<file path="src/rtl/adv_drc_axi_sink.sv">
`timescale 1ns/1ps
`default_nettype none
// ============================================================================
// Module   : adv_drc_axi_sink
// Purpose  : AXI4 write responder that turns 128-bit INCR bursts into path-side
//            burst descriptors and 132-bit data FIFO words.
// Revision : 1.0
// ============================================================================
module adv_drc_axi_sink #(
    parameter int p_id_bits      = 1,
    parameter int p_err_cnt_bits = 16
) (
    input  logic                      i_clk,
    input  logic                      i_rst,
    input  logic [31:0]               awaddr,
    input  logic [7:0]                awlen,
    input  logic [2:0]                awsize,
    input  logic [1:0]                awburst,
    input  logic [p_id_bits-1:0]      awid,
    input  logic                      awvalid,
    output logic                      awready,
    input  logic [127:0]              wdata,
    input  logic [15:0]               wstrb,
    input  logic                      wlast,
    input  logic                      wvalid,
    output logic                      wready,
    output logic [1:0]                bresp,
    output logic [p_id_bits-1:0]      bid,
    output logic                      bvalid,
    input  logic                      bready,
    output logic [39:0]               burst_out,
    output logic                      burst_wr,
    input  logic                      burst_full,
    output logic [131:0]              data_out,
    output logic                      data_wr,
    input  logic                      data_full,
    output logic [p_err_cnt_bits-1:0] err_cnt
);

    typedef enum logic [1:0] {
        ST_IDLE = 2'd0,
        ST_DATA = 2'd1,
        ST_RESP = 2'd2
    } state_t;

    state_t                      state_q, state_d;
    logic [7:0]                  beat_ctr_q, beat_ctr_d;
    logic                        drop_q, drop_d;
    logic                        err_q, err_d;
    logic [p_id_bits-1:0]        bid_q, bid_d;
    logic                        bvalid_q, bvalid_d;
    logic [1:0]                  bresp_q, bresp_d;
    logic [p_err_cnt_bits-1:0]   err_cnt_q, err_cnt_d;
    logic                        burst_wr_q, burst_wr_d;
    logic [39:0]                 burst_out_q, burst_out_d;
    logic                        data_wr_q, data_wr_d;
    logic [131:0]                data_out_q, data_out_d;

    logic aw_hs, w_hs, b_hs;
    logic bad_fmt, cnt_final, beat_final, beat_err;

    assign awready = (state_q == ST_IDLE) && !burst_full;
    assign wready  = (state_q == ST_DATA) && (drop_q || !data_full);

    assign aw_hs = awvalid && awready;
    assign w_hs  = wvalid && wready;
    assign b_hs  = bvalid_q && bready;

    assign bad_fmt    = (awsize != 3'b100) || (awburst != 2'b01);
    assign cnt_final  = (beat_ctr_q == 8'd0);
    // An early wlast also closes the burst; either disagreement is an error.
    assign beat_final = cnt_final || wlast;
    assign beat_err   = (cnt_final != wlast);

    always_comb begin
        state_d     = state_q;
        beat_ctr_d  = beat_ctr_q;
        drop_d      = drop_q;
        err_d       = err_q;
        bid_d       = bid_q;
        bvalid_d    = bvalid_q;
        bresp_d     = bresp_q;
        err_cnt_d   = err_cnt_q;
        burst_wr_d  = 1'b0;
        burst_out_d = burst_out_q;
        data_wr_d   = 1'b0;
        data_out_d  = data_out_q;

        case (state_q)
            ST_IDLE: begin
                if (aw_hs) begin
                    bid_d      = awid;
                    beat_ctr_d = awlen;
                    err_d      = 1'b0;
                    drop_d     = bad_fmt;
                    if (!bad_fmt) begin
                        burst_wr_d  = 1'b1;
                        burst_out_d = {awaddr, awlen + 8'd1};
                    end
                    state_d = ST_DATA;
                end
            end
            ST_DATA: begin
                if (w_hs) begin
                    if (!drop_q) begin
                        data_wr_d  = 1'b1;
                        data_out_d = {2'b00, (wstrb != 16'hFFFF), wlast, wdata};
                    end
                    beat_ctr_d = beat_ctr_q - 8'd1;
                    if (beat_err) begin
                        err_d = 1'b1;
                    end
                    if (beat_final) begin
                        state_d  = ST_RESP;
                        bvalid_d = 1'b1;
                        bresp_d  = (drop_q || err_q || beat_err) ? 2'b10 : 2'b00;
                    end
                end
            end
            ST_RESP: begin
                if (b_hs) begin
                    bvalid_d = 1'b0;
                    state_d  = ST_IDLE;
                    if ((bresp_q == 2'b10) && (err_cnt_q != {p_err_cnt_bits{1'b1}})) begin
                        err_cnt_d = err_cnt_q + p_err_cnt_bits'(1);
                    end
                end
            end
            default: begin
                state_d = ST_IDLE;
            end
        endcase
    end

    always_ff @(posedge i_clk) begin
        if (i_rst) begin
            state_q     <= ST_IDLE;
            beat_ctr_q  <= 8'd0;
            drop_q      <= 1'b0;
            err_q       <= 1'b0;
            bid_q       <= '0;
            bvalid_q    <= 1'b0;
            bresp_q     <= 2'b00;
            err_cnt_q   <= '0;
            burst_wr_q  <= 1'b0;
            burst_out_q <= 40'd0;
            data_wr_q   <= 1'b0;
            data_out_q  <= 132'd0;
        end else begin
            state_q     <= state_d;
            beat_ctr_q  <= beat_ctr_d;
            drop_q      <= drop_d;
            err_q       <= err_d;
            bid_q       <= bid_d;
            bvalid_q    <= bvalid_d;
            bresp_q     <= bresp_d;
            err_cnt_q   <= err_cnt_d;
            burst_wr_q  <= burst_wr_d;
            burst_out_q <= burst_out_d;
            data_wr_q   <= data_wr_d;
            data_out_q  <= data_out_d;
        end
    end

    assign bresp     = bresp_q;
    assign bid       = bid_q;
    assign bvalid    = bvalid_q;
    assign burst_out = burst_out_q;
    assign burst_wr  = burst_wr_q;
    assign data_out  = data_out_q;
    assign data_wr   = data_wr_q;
    assign err_cnt   = err_cnt_q;

endmodule
`default_nettype wire

</file>
<file path="config.mk">
export PLATFORM = ihp-sg13g2
export DESIGN_NAME = adv_drc_axi_sink
export DESIGN_NICKNAME = d
export VERILOG_FILES = /design/src/rtl/adv_drc_axi_sink.sv
export SDC_FILE = /design/constraint.sdc
export NUM_CORES = 1
export LEC_CHECK = 0
export ABC_CLOCK_PERIOD_IN_PS = 1400
export BUFFER_PORTS_ARGS = -buffer_cell sg13g2_buf_2
export CAP_MARGIN = 20
export CORE_UTILIZATION = 50
export CTS_CLUSTER_SIZE = 4
export DETAILED_ROUTE_END_ITERATION = 8
export GPL_ROUTABILITY_DRIVEN = 0
export GPL_TIMING_DRIVEN = 1
export PLACE_DENSITY = 0.83
export SLEW_MARGIN = 0
export SYNTH_ARGS = -nofsm -noshare
export SYNTH_HDL_FRONTEND = slang
export SYNTH_SLANG_ARGS = --single-unit
</file>
<file path="constraint.sdc">
create_clock -name i_clk -period 1.4 [get_ports i_clk]
set_input_delay 0.14 -clock i_clk [delete_from_list [all_inputs] [get_ports i_clk]]
set_output_delay 0.14 -clock i_clk [all_outputs]
set_load 0.02 [all_outputs]
</file>
# Word-level counts from Yosys, hierarchy flattened
# Index checks and enable logic that the tools add are counted.
[word_totals]
output_inout_bits = 196
in_bits = 198
register_bits = 204
[classes]
n_mux = 19
n_addsub = 3
reduce_logical = 28
eq_ne = 13
bitwise = 6
[op_table]
columns = ["operator", "n"]
rows = [
  ["$ne 16x16->1 const B", 2],
  ["$add 16x1->16 const B", 1],
  ["$mux 8", 2],
  ["$pmux 8 s2", 1],
  ["$reduce_and 3->1", 5],
  ["$reduce_and 4->1", 3],
  ["$mux 2", 5],
  ["$ne 2x2->1 const B", 5],
  ["$add 8x1->8 const B", 1],
  ["$logic_not 8->1", 1],
  ["$mux 1", 8],
  ["$sub 8x1->8 const B", 1],
  ["$logic_and 1x1->1", 6],
  ["$not 1->1", 6],
  ["$pmux 2 s3", 1],
  ["$reduce_or 3->1", 2],
  ["$logic_or 1x1->1", 5],
  ["$eq 2x2->1 const B", 2],
  ["$pmux 1 s2", 2],
  ["$reduce_bool 2->1", 2],
  ["$ne 3x3->1 const B", 1],
  ["$eq 2x1->1 const B", 1],
  ["$logic_not 1->1", 2],
  ["$logic_not 2->1", 1],
  ["other kinds (3)", 3],
]

# Longest topological paths before layout
# Gate-level depths: netlist (run 1).
[depth]
ltp_word = 6
ltp_mapped = 9
depth_no_buf = 4

# Worst setup path after synthesis (run 1)
# Ideal clock, no wire load.
[synth_timing]
path_type = "reg-to-reg"
startpoint = "reg state_q[1]"
endpoint = "reg burst_out_q[5], in the netlist burst_out[5]"
path_stages_with_launch = 8
setup_ns = 0.138
path_slack_ns = 0.219
t_arrival_ns = 1.042
synth_period_minus_slack_ns = 1.181
n_path_buf = 3
path_cell_list = "dfrbpq_1 > buf_8 > nor3_2 > and4_1 > buf_8 > buf_16 > nand2_2 > a221oi_1"
[synth_via]
elab_chain_len = 4
[synth_lines]
columns = ["element", "line_no", "source"]
rows = [
  ["from (decl)", "46", "state_t state_q, state_d;"],
  ["from (signal assigned)", "150", "state_q <= state_d;"],
  ["$logic_not 2->1", "62", "assign awready = (state_q == ST_IDLE) && !burst_full;"],
  ["$logic_and 1x1->1", "62", ""],
  ["via awready", "21", "output logic awready,"],
  ["$logic_and 1x1->1", "65", "assign aw_hs = awvalid && awready;"],
  ["$reduce_and 3->1 (no line)", "-", ""],
  ["to (signal assigned)", "159", "burst_out_q <= burst_out_d;"],
  ["to (decl)", "55", "logic [39:0] burst_out_q, burst_out_d;"],
]
# The timed path passes the listed nets, and every way through them passes these cells.
# A chain may end at the register's enable or synchronous reset.

# Final worst setup path (run 1)
[layout_timing]
startpoint = "reg state_q[1]"
endpoint = "reg data_out_q[43], in the netlist data_out[43]"
[layout_via]
elab_chain_len = 4
[layout_lines]
columns = ["element", "line_no", "source"]
rows = [
  ["$eq 2x1->1 *", "63, 89", ""],
  ["$logic_and 1x1->1", "63", "assign wready = (state_q == ST_DATA) && (drop_q || !data_full);"],
  ["$logic_and 1x1->1", "66", "assign w_hs = wvalid && wready;"],
  ["$reduce_and 3->1 (no line) *", "-", ""],
  ["to (signal assigned)", "161", "data_out_q <= data_out_d;"],
  ["to (decl)", "57", "logic [131:0] data_out_q, data_out_d;"],
]
# Every way passes the cells marked *; elsewhere a longest branch is shown, timed or not.

==> flow_metrics.env, run 1 <==
export IMPL_worstMarginPinSlew_ns=0.344
export IMPL_grt_use_total=0.153
export IMPL_synth_top_area_frac=0.573
export IMPL_cap_violations=0
export IMPL_worstSetupEndpointType="register"
export IMPL_antenna_found_initial=0
export IMPL_drv_slew=0
export IMPL_cts_tree="done"
export IMPL_yosys_cell_count_top_type="nand2_1"
export IMPL_final_net_count=2054
export IMPL_postRouteAntennaNets=0
export IMPL_core_um2=33700
export IMPL_slowest_stage="nor4_2"
export IMPL_leakage_nw=668
export IMPL_ys_top_cells_by_count="269 x nand2_1, 203 x dfrbpq_1, 190 x a21oi_1, 50 x buf_1, 50 x o21ai_1"
export IMPL_drive_above_1_share=0.275
export IMPL_ys_warn_count=1
export IMPL_synth_top_cells_by_area="dfrbpq_1 57%, nand2_1 11%, a21oi_1 9.9%"
export IMPL_clkTransAtPathRegs_ns=0.02
export IMPL_status="completed"
export IMPL_io_pins=394
export IMPL_viasPerCell=6.07
export IMPL_cp_buffers_inverters=3
export IMPL_synthesis_area_um2=17400
export IMPL_h_tree_depth=3
export IMPL_worstPathMaxFanout=8
export IMPL_grt_pass1_vias=10800
export IMPL_route_metal3_wl_mm=25.4
export IMPL_dp_hpwl_mm=36.7
export IMPL_multi_input_area_um2=6250
export IMPL_period_minus_slack_ns=1.37
export IMPL_irDropWorstVdd_uv=19000
export IMPL_cp_start_kind="register"
export IMPL_holdWs_ns=0.0175
export IMPL_powerDensity_nw_per_um2=649
export IMPL_grt_start_max_net_pins=9
export IMPL_hold_viol_final=0
export IMPL_finalSetupViolCount=0
export IMPL_cts_num_sinks=203
export IMPL_antenna_cells=0
export IMPL_n_tap_cell=0
export IMPL_crit_arrival_ns=1.55
export IMPL_first_iter_violations=964
export IMPL_hold_path_class="input port to register"
export IMPL_clock_skew_ns=0.0134
export IMPL_synth_cell_types=37
export IMPL_die_area_um2=49000
export IMPL_fmax_mhz=732
export IMPL_cts_root_buffer="buf_8"
export IMPL_drv_fanout=0
export IMPL_first_pass_iters=5
export IMPL_place_area_um2=22400
export IMPL_crit_chain="nand2b_2 > nor4_2 > buf_2 > buf_8 > buf_1 > nand2_1 > a21oi_1"
export IMPL_numCtsBuffers=60
export IMPL_slew_headroom=0.863
export IMPL_insertion_delay_ns=0.32
export IMPL_post_synth_top_area_cell="dfrbpq_1"
export IMPL_grt_first_pass_wirelength_mm=84.6
export IMPL_ys_ff_latch=203
export IMPL_route_detailed_drc=0
export IMPL_cts_buffer_depth=3
export IMPL_required_ns=1.58
export IMPL_nFillCells=1130
export IMPL_grt_ovfl_total=0
export IMPL_wl_mm=61.9
export IMPL_synthCells=1022
export IMPL_ys_seq_area_frac=0.573
export IMPL_start_util=0.515
export IMPL_avgSynthCellArea_um2=17.0
export IMPL_critPathKind="register to register"
export IMPL_std_cell_rows=48
export IMPL_slowest_delay_ns=0.22
export IMPL_synth_main_ff_cell="dfrbpq_1"
export IMPL_dieHeight_um=221
export IMPL_finalCritPeriodShare=0.976
export IMPL_metal4_length_mm=6.68
export IMPL_vias=11300
export IMPL_syn_to_final_growth_pct=58.1
export IMPL_avgRoutedWirePerCell_um=33.3
export IMPL_wl_metal2_mm=29.7
export IMPL_port_buffers=390
export IMPL_design_area_um2=27500
export IMPL_register_area_um2=9950
export IMPL_crit_family="simple AND/OR/NAND/NOR gates"
export IMPL_die_w_um=221
## power by group
part           internal, mW  total (mW)  switching [mW]
Sequential             8.00        8.05          0.0520
Combinational         0.518        1.09           0.573
Clock                  6.22        8.67            2.45
## metrics by stage
stage / utilization / power, mW / cells / setup TNS [ns] / setup slack [ns]
final: 0.814 / 17.8 / 1860 / 0 / 0.0330
after global routing: 0.814 / 18.1 / 1860 / -0.300 / -0.0503
after CTS: 0.809 / 17.6 / 1851 / 0 / 0.0314
after detailed placement: 0.664 / 8.85 / 1656 / -0.0859 / -0.0508
after global placement: 0.664 / 8.83 / 1656 / 0 / 0.0421
after floorplan: - / 8.50 / 1226 / 0 / 0.219
## worst min-delay path, delay by kind of cell
family	cells	cell delay, ns
AO/OA/AOI/OAI	1	0.06
buffers and inverters	1	0.06
AND/OR/NAND/NOR	1	0.04
## path summary, 6_finish.rpt
check,from,end,slack [ns],cells after the start
hold reg to reg,data_out[0]$_SDFFE_PP0P_,data_out[0]$_SDFFE_PP0P_,0.30,2
hold / removal,wdata[41],data_out[41]$_SDFFE_PP0P_,0.02,3
setup reg to reg,state_q[1]$_SDFFE_PP0P_,data_out[43]$_SDFFE_PP0P_,0.03,7
setup / recovery,state_q[1]$_SDFFE_PP0P_,data_out[43]$_SDFFE_PP0P_,0.03,7
## final cells by class
cell class	instances	share of cell area
clock inverters	1	0.000198
clock buffers	65	0.100
flip-flops and latches	203	0.362
inverters	24	0.00476
repair buffers	658	0.250
tie cells	206	0.0545
multi-input cells	703	0.228
## timing repair
action,in CTS,in global routing
pin swaps,0,5
hold buffers,129,2
endpoints found under the setup margin,39,123
resized for setup,1,32
endpoints found under the hold margin,129,2
setup buffers,0,7
## state kept, by name (all words and copies together), names as in the netlist, 2 cells and up
signal and count:
err_cnt 16, beat_ctr_q 8, data_out 130, burst_out 40
state_q 2
## placed cells by master (no fill, tap or decap), types with 44 or more instances in the layout
cell type / Yosys / layout
buf_16: 2 / 56
a21oi_1: 190 / 186
dlygate4sd3_1: 0 / 131
nand2_1: 269 / 269
dfrbpq_1: 203 / 202
buf_2: 13 / 414
tiehi: 1 / 203
o21ai_1: 50 / 50
buf_1: 50 / 97
nand3_1: 44 / 44
## logic make-up (layout without fill, tap and decap cells)
logic type | after synthesis | in the layout | synth area share
compound gates | 259 | 259 | 0.140
xor+xnor | 4 | 4 | 0.00334
buf+inv | 114 | 748 | 0.0687
flops | 203 | 203 | 0.573
mux | 4 | 4 | 0.00418
other cells | 2 | 206 | 0.000836
simple gates | 436 | 436 | 0.210
## layer usage
metal   track usage  share of wire  vias to the layer above
Metal5            0         0.0023                        -
Metal3        0.223           0.41                      850
Metal1            -              -                     5099
Metal4       0.0205           0.11                       30
Metal2        0.386           0.48                     5320
(Power assumes the default switching activity.)
==> run 2: changes to the inputs <==
CORE_MARGIN = 24   (was default)
RECOVER_POWER = 50   (was default)
==> run 2 against run 1 <==
Compared with the run above:
- combinational power barely moved
- sequential power about the same
- power is essentially flat
- clock-buffer cell count is the same
- critical path depth down 1
- sequential cell count did not move
- sequential share of layout area rose by 0.38 points
- global-route usage decreased by 0.83 points
- wire length grew 5.0%
- critical path type unchanged
- first-iteration DRC count increased by 45%
- largest cell class unchanged
- utilization shrank 1.0 points
==> flow_metrics.env, run 2 (synthesis results as in run 1) <==
export IMPL_h_tree_depth=3
export IMPL_grt_ovfl_total=0
export IMPL_clock_skew_ns=0.0128
export IMPL_viasPerCell=6.18
export IMPL_seqPwrFrac=0.452
export IMPL_holdWs_ns=0.0103
export IMPL_clkPwrFrac=0.486
export IMPL_syn_to_final_growth_pct=56.5
export IMPL_dp_hpwl_mm=39.0
export IMPL_insertion_delay_ns=0.32
export IMPL_postRouteAntennaNets=0
export IMPL_hold_viol_final=0
export IMPL_combinationalPowerShare=0.062
export IMPL_worstMarginPinSlew_ns=0.289
export IMPL_port_buffers=390
export IMPL_grt_pass1_vias=10800
export IMPL_cts_root_buffer="buf_8"
export IMPL_power_switching_mw=3.07
export IMPL_std_cell_rows=48
export IMPL_cts_num_sinks=203
export IMPL_nFillCells=1273
export IMPL_final_net_count=2065
export IMPL_vias=11600
export IMPL_n_tap_cell=0
export IMPL_cp_start_kind="register"
export IMPL_total_power_mw=17.8
export IMPL_required_ns=1.59
export IMPL_clkTransAtPathRegs_ns=0.02
export IMPL_fmax_mhz=737
export IMPL_worstSetupEndpointType="register"
export IMPL_die_w_um=234
export IMPL_rr_endpoint="data_out[91]$_SDFFE_PP0P_"
export IMPL_hold_path_class="input port to register"
export IMPL_status="completed"
export IMPL_r2r_cells=6
export IMPL_finalCritPeriodShare=0.969
export IMPL_startpoint="state_q[1]$_SDFFE_PP0P_"
export IMPL_route_detailed_drc=0
export IMPL_drv_fanout=0
export IMPL_place_area_um2=22400
export IMPL_first_iter_violations=1397
export IMPL_io_pins=394
export IMPL_rr_startpoint="state_q[1]$_SDFFE_PP0P_"
export IMPL_grt_first_pass_wirelength_mm=88.9
export IMPL_numCtsBuffers=60
export IMPL_irDropWorstVdd_uv=14600
export IMPL_core_um2=33800
export IMPL_internal_power_mw=14.7
export IMPL_first_pass_iters=5
export IMPL_pre_cts_ws_ns=0.0200
export IMPL_reg2reg_slack_ns=0.04
export IMPL_cts_tree="done"
export IMPL_wl_mm=65.0
export IMPL_crit_arrival_ns=1.55
export IMPL_start_util=0.514
export IMPL_design_area_um2=27200
export IMPL_mostFrequentLayoutCell="buf_1"
export IMPL_worstPathMaxFanout=8
export IMPL_powerDensity_nw_per_um2=656
export IMPL_dieHeight_um=234
export IMPL_endpoint="data_out[91]$_SDFFE_PP0P_"
export IMPL_critPathKind="register to register"
export IMPL_avgRoutedWirePerCell_um=34.8
export IMPL_die_area_um2=54900
export IMPL_slew_headroom=0.885
export IMPL_leakage_nw=657
export IMPL_layout_setup_ws_ns=0.0439
export IMPL_drv_slew=0
export IMPL_sw_frac_of_total=0.173
export IMPL_grt_use_total=0.144
export IMPL_antenna_cells=0
export IMPL_grt_start_max_net_pins=9
export IMPL_cts_buffer_depth=3
export IMPL_period_minus_slack_ns=1.36
export IMPL_cap_violations=0
export IMPL_finalSetupViolCount=0
export IMPL_drive_above_1_share=0.169
export IMPL_layout_common_cells="297 x buf_1, 269 x nand2_1, 226 x buf_2"
export IMPL_antenna_found_initial=0
export IMPL_largest_reg_flops=130
==> run 2: changes by cell type in the layout (fill, tap and decap cells not counted), moves of 2 or more <==
| cell | previous run | this run |
|---|---|---|
| buf_8 | 13 | 11 |
| buf_1 | 97 | 297 |
| dlygate4sd3_1 | 131 | 137 |
| buf_4 | 12 | 7 |
| a21oi_2 | 4 | 1 |
| a21oi_1 | 186 | 189 |
| buf_2 | 414 | 226 |
==> run 2: what timing repair did <==
| action | in CTS | in global routing |
|---|---|---|
| hold buffers | 128 | 9 |
| endpoints found under the setup margin | 5 | 98 |
| setup buffers | 0 | 6 |
| pin swaps | 0 | 3 |
| cloned | 0 | 0 |
| endpoints found under the hold margin | 128 | 9 |
| gates resized for setup | 3 | 23 |
==> run 2: metrics by stage <==
stage / util / setup TNS [ns] / std cells
global placement: 0.662 / 0 / 1659
global route: 0.804 / -0.0612 / 1871
detailed placement: 0.663 / 0 / 1662
floorplan: - / 0 / 1226
finish: 0.804 / 0 / 1871
CTS: 0.806 / 0 / 1856
==> run 2: layer usage <==
layer	routed length, um	GRT usage	vias up
Metal5	430	0.00171	-
Metal4	7100	0.00723	48
Metal3	27100	0.216	968
Metal2	30500	0.370	5437
Metal1	-	-	5118
==> run 2: power groups by stage <==
stage	combinational (mW)	sequential (mW)	clock, mW
global route	1.17	8.06	8.90
CTS	0.993	8.05	8.56
finish	1.10	8.05	8.66
detailed placement	0.752	8.10	0
global placement	0.734	8.10	0
floorplan	0.361	8.13	0
==> run 2: worst min path at each step <==
stage | startpoint | end | slack, ns | cells past startpoint
detailed placement | data_out[28]$_SDFFE_PP0P_ | data_out[28]$_SDFFE_PP0P_ | 0.28 | 2
global route | wdata[51] | data_out[51]$_SDFFE_PP0P_ | -0.01 | 3
floorplan | awid | bid$_SDFFE_PP0P_ | 0.25 | 2
finish | wdata[51] | data_out[51]$_SDFFE_PP0P_ | 0.01 | 3
CTS | wdata[7] | data_out[7]$_SDFFE_PP0P_ | 0.0005 | 3
global placement | data_out[26]$_SDFFE_PP0P_ | data_out[26]$_SDFFE_PP0P_ | 0.28 | 2
==> run 2: layout make-up <==
cell class	instances	area, um^2	area share
Tie cell	206	1500	0.0550
Timing Repair Buffer	669	6590	0.243
Multi-Input combinational cell	703	6250	0.230
Clock buffer	65	2750	0.101
Inverter	24	131	0.00481
Clock inverter	1	5.44	0.000200
Sequential cell	203	9950	0.366
==> run 2: worst max-delay path, cell delays in order, from the launching register on <==
cell	delay, ns
dfrbpq_2	0.20
nand2b_2	0.13
or4_2	0.33
buf_4	0.13
buf_1	0.17
nand2_1	0.13
a21oi_1	0.11
==> run 3: changes to the inputs <==
CORE_UTILIZATION = 34   (was 50)
CTS_BUF_LIST = sg13g2_buf_8   (was default)
PLACE_DENSITY = 0.61   (was 0.83)
==> run 3 against run 2 <==
Compared with the run above:
- critical path depth is the same
- first-iteration DRC count fell by 75%
- sequential power is essentially flat
- combinational power decreased by 18%
- power down 20%
- clock skew increased by 0.00077 ns
- cell count is 3.3% lower
- critical endpoint is now burst_out[35]$_SDFFE_PP0P_
- largest power group is now registers
- clock-buffer cell count did not move
- fmax grew 6.4%
- cell area decreased by 8.2%
==> flow_metrics.env, run 3 (synthesis results as in run 1) <==
export IMPL_dp_hpwl_mm=40.6
export IMPL_syn_to_final_growth_pct=43.6
export IMPL_slew_headroom=0.857
export IMPL_vias=9386
export IMPL_grt_ovfl_total=0
export IMPL_hold_viol_final=0
export IMPL_cts_root_buffer="buf_8"
export IMPL_cts_buffer_depth=3
export IMPL_metal4_length_um=911
export IMPL_first_pass_iters=4
export IMPL_finalCritPeriodShare=0.911
export IMPL_grt_first_pass_wirelength_mm=73.2
export IMPL_register_area_um2=9940
export IMPL_port_buffers=390
export IMPL_seqPwrFrac=0.568
export IMPL_rsz0062_at_grt="no"
export IMPL_worstSetupEndpointType="register"
export IMPL_holdWs_ns=0.0261
export IMPL_powerDensity_nw_per_um2=568
export IMPL_worstPathMaxFanout=8
export IMPL_wl_mm=50.5
export IMPL_period_minus_slack_ns=1.27
export IMPL_clock_skew_ns=0.0135
export IMPL_avgRoutedWirePerCell_um=27.9
export IMPL_io_pins=394
export IMPL_combinationalPowerShare=0.064
export IMPL_route_metal3_wl_mm=24.9
export IMPL_drive_above_1_share=0.166
export IMPL_postRouteAntennaNets=0
export IMPL_final_net_count=2004
export IMPL_clkPwrFrac=0.369
export IMPL_grt_pass1_vias=9795
export IMPL_rr_endpoint="burst_out[35]$_SDFFE_PP0P_"
export IMPL_largest_reg_flops=130
export IMPL_rr_startpoint="state_q[0]$_SDFFE_PP0P_"
export IMPL_cp_start_kind="register"
export IMPL_sw_frac_of_total=0.166
export IMPL_irDropWorstVdd_uv=6040
export IMPL_drv_slew=0
export IMPL_core_um2=50300
export IMPL_worstMarginPinSlew_ns=0.359
export IMPL_dieHeight_um=274
export IMPL_multi_input_area_um2=6220
export IMPL_crit_arrival_ns=1.44
export IMPL_std_cell_rows=59
export IMPL_hp_start="wdata[67]"
export IMPL_viasPerCell=5.19
export IMPL_grt_use_total=0.0847
export IMPL_grt_start_max_net_pins=9
export IMPL_worstHoldEndpoint="data_out[67]$_SDFFE_PP0P_"
export IMPL_die_area_um2=75100
export IMPL_critPathKind="register to register"
export IMPL_nFillCells=3055
export IMPL_cap_violations=0
export IMPL_clkTransAtPathRegs_ns=0.02
export IMPL_hold_path_class="input port to register"
export IMPL_required_ns=1.56
export IMPL_numCtsBuffers=60
export IMPL_leakage_nw=1700
export IMPL_n_tap_cell=0
export IMPL_layoutNonFillerInstCount=1810
export IMPL_status="completed"
export IMPL_layout_common_cells="306 x buf_1, 269 x nand2_1, 216 x buf_2"
export IMPL_mostFrequentLayoutCell="buf_1"
export IMPL_first_iter_violations=346
export IMPL_antenna_cells=0
export IMPL_finalSetupViolCount=0
export IMPL_r2r_cells=6
export IMPL_power_switching_mw=2.35
export IMPL_wl_metal2_mm=24.7
export IMPL_die_w_um=274
export IMPL_h_tree_depth=3
export IMPL_dp_cells=1666
export IMPL_hold_depth=3
export IMPL_fmax_mhz=784
export IMPL_tns_ns=0
export IMPL_route_detailed_drc=0
export IMPL_drv_fanout=0
export IMPL_antenna_found_initial=0
export IMPL_final_util=0.496
export IMPL_insertion_delay_ns=0.30
export IMPL_cts_tree="done"
export IMPL_reg2reg_slack_ns=0.13
export IMPL_internal_power_mw=11.8
export IMPL_start_util=0.345
export IMPL_cts_num_sinks=203
## run 3: cell types whose count changed in the layout (fill, tap and decap cells not counted), sizes merged
cell	before	now
buf	597	596
dlygate4sd3	137	77
## run 3: how the worst max path moves through the flow
| stage | startpoint | to | slack, ns | cells past startpoint |
|---|---|---|---|---|
| 2_1_floorplan | state_q[1]$_SDFFE_PP0P_ | burst_out[5]$_SDFFE_PP0P_ | 0.22 | 7 |
| 3_3_place_gp | state_q[1]$_SDFFE_PP0P_ | data_out[123]$_SDFFE_PP0P_ | 0.11 | 7 |
| 3_5_place_dp | state_q[1]$_SDFFE_PP0P_ | data_out[123]$_SDFFE_PP0P_ | 0.03 | 7 |
| 4_1_cts | state_q[1]$_SDFFE_PP0P_ | data_out[123]$_SDFFE_PP0P_ | 0.01 | 7 |
| 5_1_grt | state_q[1]$_SDFFE_PP0P_ | data_out[2]$_SDFFE_PP0P_ | 0.004 | 7 |
| 6_report | state_q[0]$_SDFFE_PP0P_ | burst_out[35]$_SDFFE_PP0P_ | 0.13 | 6 |
## run 3: final cells by class
type                            instances  share of cell area
Inverter                               24             0.00524
Timing Repair Buffer                  608               0.225
Clock buffer                           65              0.0615
Clock inverter                          1            0.000218
Sequential cell                       203               0.399
Multi-Input combinational cell        703               0.250
Tie cell                              206              0.0600
## run 3: what timing repair did
action / in CTS / in global routing
endpoints found under the hold margin: 54 / 23
endpoints found under the setup margin: 0 / 62
gates resized for setup: 0 / 4
hold buffers: 54 / 23
setup buffers: 0 / 1
## run 3: critical path, stage by stage (launching register included)
cell and delay (ns):
dfrbpq_1 0.19, nor3_2 0.20, nand4_1 0.21, buf_2 0.16, buf_1 0.16, o21ai_1 0.13
a21oi_1 0.09
## run 3: metal layers
metal | vias up | part of all wire | GRT usage
Metal5 | - | 0 | 0
Metal2 | 4252 | 0.49 | 0.189
Metal1 | 5006 | - | -
Metal4 | 0 | 0.018 | 0
Metal3 | 128 | 0.49 | 0.152
## run 3: stage by stage
stage	power (mW)	instance area (um^2)	worst slack [ns]
finish	14.2	24900	0.125
global route	14.6	24900	0.00364
floorplan	8.50	18800	0.219
global placement	8.86	22500	0.109
CTS	14.2	24900	0.0141
detailed placement	8.87	22500	0.0288
## run 3: power groups by stage
| stage | Combinational, mW | Sequential (mW) | Clock (mW) |
|---|---|---|---|
| 2_1_floorplan | 0.361 | 8.13 | 0 |
| 3_3_place_gp | 0.761 | 8.10 | 0 |
| 3_5_place_dp | 0.765 | 8.10 | 0 |
| 4_1_cts | 0.861 | 8.04 | 5.32 |
| 5_1_grt | 0.989 | 8.04 | 5.58 |
| 6_report | 0.902 | 8.04 | 5.22 |
